--- config.mk ---
export PLATFORM = asap7
export DESIGN_NAME = qsfp_i2c_master
export DESIGN_NICKNAME = d
export VERILOG_FILES = /design/src/rtl/qsfp_i2c_pkg.sv /design/src/rtl/qsfp_i2c_qtimer.sv /design/src/rtl/qsfp_i2c_master.sv
export SDC_FILE = /design/constraint.sdc
export NUM_CORES = 1
export LEC_CHECK = 0
export BUFFER_PORTS_ARGS = -buffer_cell BUFx2_ASAP7_75t_R
export CAP_MARGIN = 30
export CORE_MARGIN = 2.5
export CORE_UTILIZATION = 50
export CORNER = WC
export CTS_CLUSTER_SIZE = 40
export DETAILED_ROUTE_END_ITERATION = 8
export PLACE_DENSITY_LB_ADDON = 0.3
export SYNTH_ARGS = -nofsm -noshare
export SYNTH_HDL_FRONTEND = slang
export SYNTH_SLANG_ARGS = --single-unit
export TNS_END_PERCENT = 30
--- constraint.sdc ---
# times in ps, capacitances in fF
create_clock -name aclk -period 650 [get_ports aclk]
set_input_delay 97.5 -clock aclk [delete_from_list [all_inputs] [get_ports aclk]]
set_output_delay 97.5 -clock aclk [all_outputs]
set_load 2 [all_outputs]
--- src/rtl/qsfp_i2c_pkg.sv ---
`default_nettype none
// ============================================================================
// qsfp_i2c_pkg : state encoding and bus-level constants for the QSFP I2C master
// Revision     : 1.0
// ============================================================================
package qsfp_i2c_pkg;

  typedef enum logic [3:0] {
    IDLE    = 4'd0,
    START   = 4'd1,
    WR_BYTE = 4'd2,
    WR_ACK  = 4'd3,
    RESTART = 4'd4,
    RD_BYTE = 4'd5,
    RD_NACK = 4'd6,
    STOP    = 4'd7,
    DONE    = 4'd8
  } state_t;

  localparam logic c_rw_write = 1'b0;
  localparam logic c_rw_read  = 1'b1;
  localparam logic c_ack      = 1'b0;
  localparam logic c_nack     = 1'b1;

endpackage
`default_nettype wire

--- src/rtl/qsfp_i2c_qtimer.sv ---
`default_nettype none
// ============================================================================
// qsfp_i2c_qtimer : quarter-phase tick and phase index; SCL-high stall when
//                   QSFP_I2C_CLK_STRETCH_EN is defined
// Revision        : 1.0
// ============================================================================
module qsfp_i2c_qtimer #(
  parameter int CLK_DIV = 250
) (
  input  logic       aclk,
  input  logic       aresetn,
  input  logic       run,
  input  logic       scl_sync,
  output logic       tick,
  output logic [1:0] phase
);

`ifdef QSFP_I2C_CLK_STRETCH_EN
  localparam logic c_stretch_en = 1'b1;
`else
  localparam logic c_stretch_en = 1'b0;
`endif
  localparam logic [15:0] c_last = 16'(CLK_DIV - 1);

  logic [15:0] r_cnt;
  logic [1:0]  r_phase;
  logic        w_stall;

  // Phase 2 is the first SCL-high quarter; a slave holding SCL low freezes it.
  assign w_stall = c_stretch_en && (r_phase == 2'd2) && !scl_sync;
  assign tick    = run && !w_stall && (r_cnt == c_last);
  assign phase   = r_phase;

  always_ff @(posedge aclk or negedge aresetn) begin
    if (!aresetn) begin
      r_cnt   <= 16'd0;
      r_phase <= 2'd0;
    end else if (!run) begin
      r_cnt   <= 16'd0;
      r_phase <= 2'd0;
    end else if (tick) begin
      r_cnt   <= 16'd0;
      r_phase <= r_phase + 2'd1;
    end else if (!w_stall) begin
      r_cnt   <= r_cnt + 16'd1;
    end
  end

endmodule
`default_nettype wire

--- src/rtl/qsfp_i2c_master.sv ---
`default_nettype none
// ============================================================================
// qsfp_i2c_master : single-register I2C write / random read master for QSFP
//                   management; clock stretching via QSFP_I2C_CLK_STRETCH_EN
// Revision        : 1.0
// ============================================================================
module qsfp_i2c_master
  import qsfp_i2c_pkg::*;
#(
  parameter int CLK_DIV = 250
) (
  input  logic       aclk,
  input  logic       aresetn,
  input  logic       io_control_pulse,
  input  logic       io_control_rw,
  input  logic [7:0] io_control_id,
  input  logic [7:0] io_addr_addr,
  input  logic [7:0] io_wdata_wdata,
  output logic [7:0] io_rdata_rdata,
  output logic       io_control_cmplt,
  output logic       ack_err,
  output logic       busy,
  input  logic       scl_i,
  input  logic       sda_i,
  output logic       scl_oe,
  output logic       sda_oe
);

  state_t      r_state, w_next;
  logic [1:0]  r_scl_sync, r_sda_sync;
  logic        w_scl_s, w_sda_s;
  logic        r_rw, r_nack, r_ack_err;
  logic [7:0]  r_id_rd, r_addr, r_wdata, r_shift, r_rdata;
  logic [2:0]  r_bit;
  logic [1:0]  r_byte;
  logic        r_scl_oe, r_sda_oe;
  logic        w_run, w_tick, w_end, w_accept;
  logic [1:0]  w_phase;
  logic        w_scl_low, w_sda_low;

  assign w_scl_s  = r_scl_sync[1];
  assign w_sda_s  = r_sda_sync[1];
  assign w_accept = (r_state == IDLE) && io_control_pulse;
  assign w_run    = (r_state != IDLE) && (r_state != DONE);
  assign w_end    = w_tick && (w_phase == 2'd3);

  assign io_rdata_rdata = r_rdata;
  assign ack_err        = r_ack_err;
  assign scl_oe         = r_scl_oe;
  assign sda_oe         = r_sda_oe;

  qsfp_i2c_qtimer #(.CLK_DIV(CLK_DIV)) u_qtimer (
    .aclk     (aclk),
    .aresetn  (aresetn),
    .run      (w_run),
    .scl_sync (w_scl_s),
    .tick     (w_tick),
    .phase    (w_phase)
  );

  always_ff @(posedge aclk or negedge aresetn) begin
    if (!aresetn) begin
      r_state <= IDLE;
    end else begin
      r_state <= w_next;
    end
  end

  always_comb begin
    w_next = r_state;
    case (r_state)
      IDLE:    if (io_control_pulse) w_next = START;
      START:   if (w_end) w_next = WR_BYTE;
      WR_BYTE: if (w_end && (r_bit == 3'd7)) w_next = WR_ACK;
      WR_ACK: begin
        if (w_end) begin
          if (w_sda_s == c_nack)                        w_next = STOP;
          else if ((r_byte == 2'd1) && (r_rw == c_rw_read)) w_next = RESTART;
          else if (r_byte == 2'd2)
            w_next = (r_rw == c_rw_read) ? RD_BYTE : STOP;
          else                                          w_next = WR_BYTE;
        end
      end
      RESTART: if (w_end) w_next = WR_BYTE;
      RD_BYTE: if (w_end && (r_bit == 3'd7)) w_next = RD_NACK;
      RD_NACK: if (w_end) w_next = STOP;
      STOP:    if (w_end) w_next = DONE;
      DONE:    w_next = IDLE;
      default: w_next = IDLE;
    endcase
  end

  // SDA only moves in phases 1..3; phase 0 holds the previous level while SCL falls.
  always_comb begin
    w_scl_low        = 1'b0;
    w_sda_low        = r_sda_oe;
    busy             = (r_state != IDLE);
    io_control_cmplt = (r_state == DONE);
    case (r_state)
      START: w_sda_low = w_phase[1];
      RESTART: begin
        w_scl_low = (w_phase == 2'd0);
        if (w_phase != 2'd0) w_sda_low = w_phase[1];
      end
      WR_BYTE: begin
        w_scl_low = !w_phase[1];
        if (w_phase != 2'd0) w_sda_low = ~r_shift[7];
      end
      WR_ACK, RD_BYTE, RD_NACK: begin
        w_scl_low = !w_phase[1];
        if (w_phase != 2'd0) w_sda_low = 1'b0;
      end
      STOP: begin
        w_scl_low = !w_phase[1];
        if (w_phase != 2'd0) w_sda_low = (w_phase != 2'd3);
      end
      default: w_sda_low = 1'b0;
    endcase
  end

  always_ff @(posedge aclk or negedge aresetn) begin
    if (!aresetn) begin
      r_scl_sync <= 2'b11;
      r_sda_sync <= 2'b11;
      r_scl_oe   <= 1'b0;
      r_sda_oe   <= 1'b0;
    end else begin
      r_scl_sync <= {r_scl_sync[0], scl_i};
      r_sda_sync <= {r_sda_sync[0], sda_i};
      r_scl_oe   <= w_scl_low;
      r_sda_oe   <= w_sda_low;
    end
  end

  always_ff @(posedge aclk or negedge aresetn) begin
    if (!aresetn) begin
      r_rw      <= c_rw_write;
      r_id_rd   <= 8'h00;
      r_addr    <= 8'h00;
      r_wdata   <= 8'h00;
      r_shift   <= 8'h00;
      r_rdata   <= 8'h00;
      r_bit     <= 3'd0;
      r_byte    <= 2'd0;
      r_nack    <= 1'b0;
      r_ack_err <= 1'b0;
    end else begin
      if (w_accept) begin
        r_rw      <= io_control_rw;
        r_id_rd   <= io_control_id | {7'd0, c_rw_read};
        r_addr    <= io_addr_addr;
        r_wdata   <= io_wdata_wdata;
        r_shift   <= {io_control_id[7:1], c_rw_write};
        r_bit     <= 3'd0;
        r_byte    <= 2'd0;
        r_nack    <= 1'b0;
        r_ack_err <= 1'b0;
      end
      case (r_state)
        WR_BYTE: if (w_end) begin
          r_shift <= {r_shift[6:0], 1'b0};
          r_bit   <= r_bit + 3'd1;
        end
        RD_BYTE: if (w_end) begin
          r_shift <= {r_shift[6:0], w_sda_s};
          r_bit   <= r_bit + 3'd1;
        end
        WR_ACK: if (w_end) begin
          if (w_sda_s == c_nack) begin
            r_nack <= 1'b1;
          end else if (r_byte == 2'd0) begin
            r_shift <= r_addr;
            r_byte  <= 2'd1;
          end else if ((r_byte == 2'd1) && (r_rw == c_rw_write)) begin
            r_shift <= r_wdata;
            r_byte  <= 2'd2;
          end
        end
        RESTART: if (w_end) begin
          r_shift <= r_id_rd;
          r_byte  <= 2'd2;
        end
        // Results are published on entry to DONE so they are valid alongside cmplt.
        STOP: if (w_end) begin
          r_ack_err <= r_nack;
          if ((r_rw == c_rw_read) && !r_nack) r_rdata <= r_shift;
        end
        default: ;
      endcase
    end
  end

endmodule
`default_nettype wire
==> Word level (Yosys, flattened, before mapping) <==
Index checks and enable logic that the tools add are counted.
{ "classes": {"n_addsub": 3, "n_eq_ne": 27, "muxes": 48, "bitwise_logic": 2, "n_reduce_logical": 22} }
{ "op_table": {"columns": ["operator", "count"], "rows": [
  ["8-bit 2-to-1 mux", 8],
  ["16-bit 2-to-1 mux", 2],
  ["8-bit case mux with 4 select lines", 1],
  ["4-bit 2-to-1 mux", 7],
  ["4-bit case mux with 7 select lines", 1],
  ["2-bit != test, second input constant", 12],
  ["2-bit 2-to-1 mux", 9],
  ["3-bit 2-to-1 mux", 6],
  ["16-bit by 1-bit adder with 16-bit output, second input constant", 1],
  ["16-bit by 8-bit == test with 1-bit output, second input constant", 1],
  ["4-bit by 3-bit == test with 1-bit output, second input constant", 4],
  ["1-bit 2-to-1 mux", 11],
  ["4-bit by 2-bit == test with 1-bit output, second input constant", 2],
  ["1-bit logical AND", 8],
  ["7-bit AND reduction", 1],
  ["1-bit case mux with 5 select lines", 1],
  ["5-bit OR reduction", 1],
  ["2-bit == test, second input constant", 2],
  ["4-bit by 1-bit == test with 1-bit output, second input constant", 1],
  ["4-bit == test, second input constant", 1],
  ["2-bit zero test", 2],
  ["4-bit zero test", 1],
  ["4-bit != test, second input constant", 1],
  ["2-bit case mux with 2 select lines", 1],
  ["14 further kinds", 17]
]} }
{ "totals": {"reg_bits": 74, "in_bits": 30, "output_inout_bits": 13, "wordCells": 118} }

==> Longest topological paths before layout <==
Gate-level depths: netlist of the first run.
{ "logic_depth": {"ltp_word": 8, "mapped_depth": 8, "mapped_depth_nobuf": 6} }

==> Hierarchy <==
From an unflattened synthesis of the first run, not the netlist that was laid out.
{ "unflattened": {"cells_unflattened": 399, "area_unflattened_um2": 59.588} }
{ "modules_own_cells": {"columns": ["mod", "instances", "cells_per_inst", "area_each_um2", "seq_area_each_um2"], "rows": [
  ["qsfp_i2c_master", 1, 306, 45.548, 21.987],
  ["qsfp_i2c_qtimer", 1, 93, 14.041, 6.823]
]} }

==> Worst setup path before layout of the first run <==
Ideal clock, no wire load.
{ "synth_timing": {"path_kind": "register to register", "startpoint": "register r_state[0]", "endpoint": "register r_rdata[0], in the netlist io_rdata_rdata[0]", "setup_time_ps": 34.2, "t_arrival_ps": 476.5, "t_required_ps": 615.8, "slack_ps": 139.3, "stages_incl_launch_ff": 8, "path_buffers": 2, "period_less_slack_ps": 510.7, "path_cell_list": "DFFASRHQNx1 > AND3x1 > BUFx3 > NOR2x1 > AND4x1 > AND5x2 > BUFx2 > OA21x2"} }
{ "synth_between": {"elab_chain_len": 5, "word_cells_on_any_way": 7, "classes_between": "2 x eq/ne; 5 x reduce/logical"} }
{ "synth_lines": {"columns": ["element", "line", "text"], "rows": [
  ["from (decl)", "qsfp_i2c_master.sv:29", "state_t r_state, w_next;"],
  ["from (signal assigned)", "qsfp_i2c_master.sv:65", "r_state <= w_next;"],
  ["4-bit != test / 4-bit nonzero test (equally long branches)", "qsfp_i2c_master.sv:44", "assign w_run = (r_state != IDLE) && (r_state != DONE);"],
  ["1-bit logical AND", "qsfp_i2c_master.sv:44", null],
  ["1-bit logical AND", "qsfp_i2c_qtimer.sv:31", "assign tick = run && !w_stall && (r_cnt == c_last);"],
  ["1-bit logical AND", "qsfp_i2c_master.sv:45", "assign w_end = w_tick && (w_phase == 2'd3);"],
  ["3-bit AND reduction (no line) *", null, null],
  ["to (signal assigned)", "qsfp_i2c_master.sv:186", "if ((r_rw == c_rw_read) && !r_nack) r_rdata <= r_shift;"],
  ["to (decl)", "qsfp_i2c_master.sv:33", "logic [7:0] r_id_rd, r_addr, r_wdata, r_shift, r_rdata;"]
]} }
Every way passes the cells marked *; elsewhere a longest branch is shown, timed or not.
A chain may end at the register's enable or synchronous reset.

==> Final worst setup path of the first run <==
{ "layout_timing": {"startpoint": "register u_qtimer.r_cnt[4]", "endpoint": "register r_shift[7]"} }
{ "layout_between": {"elab_chain_len": 5, "word_cells_on_any_way": 8, "classes_between": "1 x eq/ne; 5 x mux; 2 x reduce/logical"} }
{ "layout_lines": {"columns": ["element", "line", "text"], "rows": [
  ["from (decl)", "qsfp_i2c_qtimer.sv:25", "logic [15:0] r_cnt;"],
  ["from (signal assigned)", "qsfp_i2c_qtimer.sv:45", "r_cnt <= r_cnt + 16'd1;"],
  ["16-bit by 8-bit == test with 1-bit output *", "qsfp_i2c_qtimer.sv:31", null],
  ["1-bit logical AND *", "qsfp_i2c_qtimer.sv:31", null],
  ["1-bit logical AND *", "qsfp_i2c_master.sv:45", null],
  ["8-bit 2-to-1 mux, on equally long branches", null, null],
  ["8-bit case mux with 4 select lines *", "qsfp_i2c_master.sv:159", "case (r_state)"],
  ["to (signal assigned)", "qsfp_i2c_master.sv:161", "r_shift <= {r_shift[6:0], 1'b0};"],
  ["to (signal assigned)", "qsfp_i2c_master.sv:165", "r_shift <= {r_shift[6:0], w_sda_s};"],
  ["to (signal assigned)", "qsfp_i2c_master.sv:180", "r_shift <= r_id_rd;"],
  ["to (decl)", "qsfp_i2c_master.sv:33", null]
]} }
Marked as above.

==> flow_metrics.tcl, run 1 <==
set metrics [dict create \
    ir_drop_uv 2120 \
    tightestPinTransition_ps 196 \
    routed_wl_um 1090 \
    synth_area_leaders "DFFASRHQNx1, NAND2x1, AO21x1, OAI22x1, OAI21x1" \
    power.density_nw_per_um2 4690 \
    tritoncts "done" \
    slowest_stage "DFFASRHQNx1" \
    cts.path.max_buffers 2 \
    coreArea_um2 109 \
    synth_top_cell_area_share 0.492 \
    fin_tns_setup_ps 0 \
    fin_nets 528 \
    max-slew-margin-rel 0.387 \
    critPathRequiredTime_ps 744 \
    ant_nets 0 \
    fin_area_um2 66.0 \
    dieHeight_um 15.7 \
    yosys.area.top_type "DFFASRHQNx1" \
    route.detailed.drc 0 \
    cts.reportedPaths.clkPinSlew_ps 59 \
    fillers 574 \
    netlist_area_um2 57.0 \
    total_power_uw 310 \
    synth_seq_cells 74 \
    post_dp_cell_area_um2 64.5 \
    fin_skew_ps 10.3 \
    layout-drive-gt1-share 0.264 \
    fp.dieW_um 15.7 \
    grt_util_all_layers 0.0540 \
    dr.pass1.iters 4 \
    rsz0062_at_grt "false" \
    setup_viol 0 \
    crit_buf_inv 0 \
    crit_arrival_ps 643 \
    drv_slew 0 \
    clkSinkCount 74 \
    postCtsSetupBuffers 0 \
    fin_crit_sh 0.845 \
    path_class "flop to flop" \
    crit_path_end_kind "flop" \
    dp.cells 561 \
    cp_max_fo 8 \
    place_ws_ps 120 \
    status "completed" \
    port-buffer-count 40 \
    rows 38 \
    drt_iter0_markers 93 \
    grt_pass1_wl_um 1750 \
    dieArea_um2 246 \
    dp_hpwl_um 819 \
    start_util 0.525 \
    min_period_ps 549 \
    yosysWarnings 1 \
    area_delta_synth_final_pct 15.9 \
    cts_max_level 3 \
    syn_inst 383 \
    hp-class "input port to flop" \
    cts_made_buffers 9 \
    final_hold_viol_count 0 \
    grt_pass1_vias 3550 \
    final_cells 579 \
    ios 43 \
    holdWs_ps 17.4 \
    leakagePower_nw 667 \
    fmax_ghz 1.82 \
    maxCapViolCount 0 \
    clock_latency_ps 99 \
    post_cts_resized 0 \
    worst_path_largest_cell_delay_ps 120 \
    synth_cell_types 34 \
    crit_path_frequent_cell "AO21x2" \
    diodes 0 \
    worst_slack_ps 101 \
    cp_cell_sequence "OR4x1 -> OR3x1 -> OR5x1 -> OA33x2 -> AO21x2 -> AO21x2" \
    avgSynthCellArea_um2 0.149 \
    vias 3983 \
    grt_overflow_total 0 \
    start_kind "flop" \
    path_delay_family "simple AND/OR/NAND/NOR gates" \
    wl_per_cell_um 1.89 \
    gp_congestion 0.576 \
    grt_max_degree 33 \
    vias_per_cell 6.88 \
    ys_seq_area_frac 0.492 \
    cts_root_buffer "BUFx2" \
    fin_util 0.608 \
]
placed cells by master, fill, tap and decap left out, drive strengths merged, types with 20 or more instances in the layout:
cell        n
NOR2       21
DFFASRHQN  74
INV        42
TIEHI      74
AND3       20
BUF        63
AO21       39
NAND2      35
power breakdown:
part | internal [mW] | switching, mW
Sequential | 0.121 | 0.0248
Combinational | 0.0562 | 0.0491
Clock | 0.0215 | 0.0365
Total | 0.199 | 0.110
worst reg2reg max path, stage by stage (launching register included):
cell         delay [ps]
DFFASRHQNx1         120
OR4x1                85
OR3x1                55
OR5x1               108
OA33x2               74
AO21x2               57
AO21x2               46
registers in the layout, summed over array words and instances (netlist names):
register	cells
sda_oe	1
u_qtimer.phase	2
u_qtimer.r_cnt	16
r_shift	8
r_state	4
r_addr	8
r_rw	1
r_wdata	8
r_id_rd	8
r_nack	1
r_sda_sync	2
ack_err	1
r_bit	3
scl_oe	1
io_rdata_rdata	8
r_byte	2
synthesized netlist by cell type (all sizes together):
master	number
DFFASRHQN	74
AO21	39
INV	39
NAND2	35
NOR2	21
AND3	20
BUF	19
AND2	18
OA21	18
OAI21	18
OAI22	16
AO32	13
OR3	11
OR2	9
AND4	6
OR4	5
XNOR2	5
OR5	4
XOR2	3
AND5	2
OA211	2
AO221	1
AO222	1
AO22	1
NOR3	1
OA33	1
TIEHI	1
area by class of cell:
cell class                      instances  area [um2]  share of cell area
Clock buffer                           13        1.08              0.0163
Clock inverter                          3       0.277             0.00420
Inverter                               39        1.71              0.0258
Timing Repair Buffer                   50        3.78              0.0572
Tie cell                               74        3.24              0.0490
Multi-Input combinational cell        250        25.7               0.389
Tap cell                               76        2.22              0.0336
Sequential cell                        74        28.1               0.425
final timing paths:
path / end / slack [ps] / cells after the start / start
hold reg to reg: r_sda_sync[1]$_DFF_PN1_ / 69 / 1 / r_sda_sync[0]$_DFF_PN1_
hold / removal: r_addr[3]$_DFFE_PN0P_ / 17 / 2 / io_addr_addr[3]
max in group asynchronous: u_qtimer.r_cnt[2]$_DFF_PN0_ / 454 / 3 / aresetn
setup reg to reg: r_shift[7]$_DFF_PN0_ / 101 / 6 / u_qtimer.r_cnt[4]$_DFF_PN0_
setup / recovery: r_shift[7]$_DFF_PN0_ / 101 / 6 / u_qtimer.r_cnt[4]$_DFF_PN0_
min in group asynchronous: io_rdata_rdata[5]$_DFFE_PN0P_ / 26 / 2 / aresetn
timing repair:
action | 4_1_cts | 5_1_grt
hold buffers | 1 | 1
endpoints found under the hold margin | 1 | 1
setup endpoints to repair | 0 | 0
logic make-up after synthesis:
family                 Yosys count  synth area share
AND/OR/NAND/NOR                132             0.215
buffers and inverters           58            0.0558
XOR/XNOR                         8            0.0228
AO/OA/AOI/OAI                  110             0.213
flip-flops                      74             0.492
other                            1          0.000768
metal layers:
metal  wire length, um  vias to the layer above  track usage  part of all wire
M7                   0                        -            0                 0
M2                 405                     2222        0.123              0.37
M5                  55                        0       0.0217             0.050
M6                   0                        0            0                 0
M1                   -                     1482            -                 -
M4                 112                       41       0.0210              0.10
M3                 519                      238        0.100              0.48
Power figures use the tool's default switching activity.
==> run 2, diff against run 1 <==
Settings changed: ABC_AREA set to 1.
Clock period 650 ps to 530 ps, I/O delays scaled along.
==> run 2 against run 1 <==
Net effect: first-iteration DRC count decreased by 19%; critical path depth grew 3; power down 34%; combinational power fell by 84%; critical path type unchanged; flip-flop and latch count unchanged; non-clock buffer count rose by 11; count of clock-buffer cells in the layout decreased by 1.
==> flow_metrics.tcl, run 2 <==
set metrics [dict create \
    clkSinkCount 74 \
    routed-wl-m4_um 125 \
    path_class "flop to flop" \
    yosysWarnings 1 \
    synth_ff_type "DFFASRHQNx1" \
    tightestPinTransition_ps 214 \
    slowest_stage "DFFASRHQNx1" \
    setup_viol 0 \
    rsz0062_at_grt "true" \
    synth_xor_area_frac 0.00500 \
    synth_cell_types 34 \
    max-slew-margin-rel 0.330 \
    tritoncts "done" \
    power.density_nw_per_um2 2750 \
    grt_pass1_vias 4110 \
    cts_root_buffer "BUFx4" \
    synth_area_leaders "DFFASRHQNx1, AO21x1, NOR2x1, OAI21x1, NAND2x1" \
    maxCapViolCount 0 \
    hold_end "r_wdata[5]$_DFFE_PN0P_" \
    fillers 696 \
    reg2reg_depth 9 \
    seqPwrFrac 0.468 \
    path_delay_family "simple AND/OR/NAND/NOR gates" \
    syn_inst 477 \
    layout-drive-gt1-share 0.231 \
    dieArea_um2 266 \
    cp_cell_sequence "NAND2x1 -> NOR2x2 -> NAND2x2 -> NOR2x2 -> NAND3x2 -> NOR2x1 -> INVx2 -> AND3x1 -> AO21x1" \
    dp_hpwl_um 909 \
    min_from "io_wdata_wdata[5]" \
    dr.pass1.iters 2 \
    ys_seq_area_frac 0.438 \
    fp.dieW_um 16.3 \
    p_int_uw 145 \
    cts.path.max_buffers 2 \
    route.detailed.drc 0 \
    synth_seq_cells 74 \
    routed_wl_um 1190 \
    layout_common_cells "INVx1, DFFASRHQNx1, TIEHIx1" \
    yosys.area.top_type "DFFASRHQNx1" \
    min_path_cells 2 \
    cts.reportedPaths.clkPinSlew_ps 37 \
    yosys.area_share.simple 0.292 \
    crit_path_end_kind "flop" \
    hp-class "input port to flop" \
    multi_input_area_um2 30.6 \
    fin_crit_sh 0.969 \
    netlist_area_um2 64.1 \
    grt_pass1_wl_um 1960 \
    avgSynthCellArea_um2 0.134 \
    cp_max_fo 10 \
    synth_comb_area_leader "simple AND/OR/NAND/NOR gates" \
    grt_max_degree 44 \
    drt_iter0_markers 75 \
    r2r_end "r_bit[1]$_DFF_PN0_" \
    worst_path_largest_cell_delay_ps 121 \
    fin_nets 636 \
    top_register "u_qtimer.r_cnt" \
    ant_nets 0 \
    ios 43 \
    synth_common_cells "INVx1, DFFASRHQNx1, AO21x1" \
    diodes 0 \
    vias 4293 \
    synth_fa_ha_area_frac 0 \
    final_hold_viol_count 0 \
    grt_util_all_layers 0.0560 \
    dieHeight_um 16.3 \
    synth_most_common_cell "INVx1" \
    p_comb_frac 0.082 \
    grt_overflow_total 0 \
    clock_latency_ps 94 \
    area_delta_synth_final_pct 16.6 \
    largest_register_ffs 16 \
    ir_drop_uv 2420 \
    wl_m3_um 567 \
    fmax_ghz 1.95 \
    fin_skew_ps 6.26 \
    rows 41 \
    holdWs_ps 10.4 \
    power_frac_clock 0.450 \
    reg2reg_slack_ps 16 \
    start_kind "flop" \
    regArea_um2 28.1 \
    m2_length_um 458 \
    critPathRequiredTime_ps 596 \
    gp_congestion 0.573 \
    p_sw_uw 59.6 \
    start_util 0.515 \
    total_power_uw 205 \
    port-buffer-count 40 \
    rr_startpoint "u_qtimer.r_cnt[15]$_DFF_PN0_" \
    wl_per_cell_um 1.72 \
    coreArea_um2 124 \
    layout_commonest_cell "INVx1" \
    leakagePower_nw 843 \
    min_period_ps 514 \
    async_flop_share 1.00 \
    crit_buf_inv 1 \
    synth_top_cell_area_share 0.438 \
    cts_max_level 3 \
    vias_per_cell 6.19 \
    synth-compound-area-share 0.181 \
    post_cts_resized 0 \
    drv_slew 0 \
    crit_path_frequent_cell "NOR2x2" \
    startpoint "u_qtimer.r_cnt[15]$_DFF_PN0_" \
    swShare 0.291 \
    cts_made_buffers 9 \
    status "completed" \
    crit_arrival_ps 580 \
]
## run 2: changes by cell type after synthesis, moves of 10 or more
cell     change
INVx1       +39
NOR2x1      +27
AO21x1      +22
OAI22x1     -16
OAI21x1     +14
NAND2x2     +13
AND3x1      +12
OA21x2      -10
## run 2: worst max-delay path by stage
stage	to	cells after the start
6_report	r_bit[1]$_DFF_PN0_	9
5_1_grt	r_bit[1]$_DFF_PN0_	9
4_1_cts	r_shift[4]$_DFF_PN0_	9
3_5_place_dp	r_shift[2]$_DFF_PN0_	9
3_3_place_gp	r_shift[4]$_DFF_PN0_	9
2_1_floorplan	r_shift[1]$_DFF_PN0_	10
## run 2: worst reg2reg max path: cells and delay by family (launching register included)
| family | cells | stage delay (ps) |
|---|---|---|
| and+or+nand+nor | 7 | 303 |
| AOI/OAI and AO/OA | 1 | 26 |
| buffers and inverters | 1 | 37 |
| DFF | 1 | 121 |
## run 2: repair_timing
action / 4_1_cts / 5_1_grt
setup buffers: 0 / 1
hold buffers: 1 / 2
hold endpoints to repair: 1 / 10
setup endpoints to repair: 0 / 11
## run 2: cell families (layout without fill, tap and decap cells)
logic type | count (synthesis) | after routing
flops | 74 | 74
compound gates | 113 | 113
simple gates | 186 | 186
buf+inv | 101 | 162
other cells | 1 | 74
xor+xnor | 2 | 2
## run 2: metrics by stage
stage | TNS [ps] | worst slack, ps | util | area, um2 | cells
after CTS | 0 | 11.8 | 0.598 | 74.4 | 690
after floorplan | 0 | 49.3 | - | 67.3 | 550
after global placement | 0 | 24.1 | 0.583 | 72.5 | 673
final | 0 | 16.4 | 0.601 | 74.7 | 693
after global routing | -18.6 | -9.43 | 0.601 | 74.7 | 693
after detailed placement | 0 | 18.2 | 0.583 | 72.5 | 673
## run 2: area by class of cell
cell class,instances,share of cell area
Inverter,85,0.0515
Sequential cell,74,0.375
Multi-Input combinational cell,301,0.410
Tie cell,74,0.0433
Timing Repair Buffer,61,0.0625
Clock buffer,12,0.0201
Clock inverter,4,0.00507
Tap cell,82,0.0320
## run 2: routing by layer
metal / global-route usage / vias to the layer above / share of wire
M6: 0 / 0 / 0
M1: - / 1713 / -
M2: 0.125 / 2332 / 0.38
M3: 0.107 / 212 / 0.48
M5: 0.0174 / 0 / 0.034
M7: 0 / - / 0
M4: 0.0257 / 36 / 0.10
## run 2: power groups by stage
stage          logic (mW)  clock network, mW  registers (mW)
3_3_place_gp       0.0163                  0          0.0986
4_1_cts            0.0166             0.0937          0.0960
6_report           0.0169             0.0923          0.0960
5_1_grt            0.0181             0.0981          0.0960
2_1_floorplan      0.0105                  0          0.0983
3_5_place_dp       0.0164                  0          0.0986
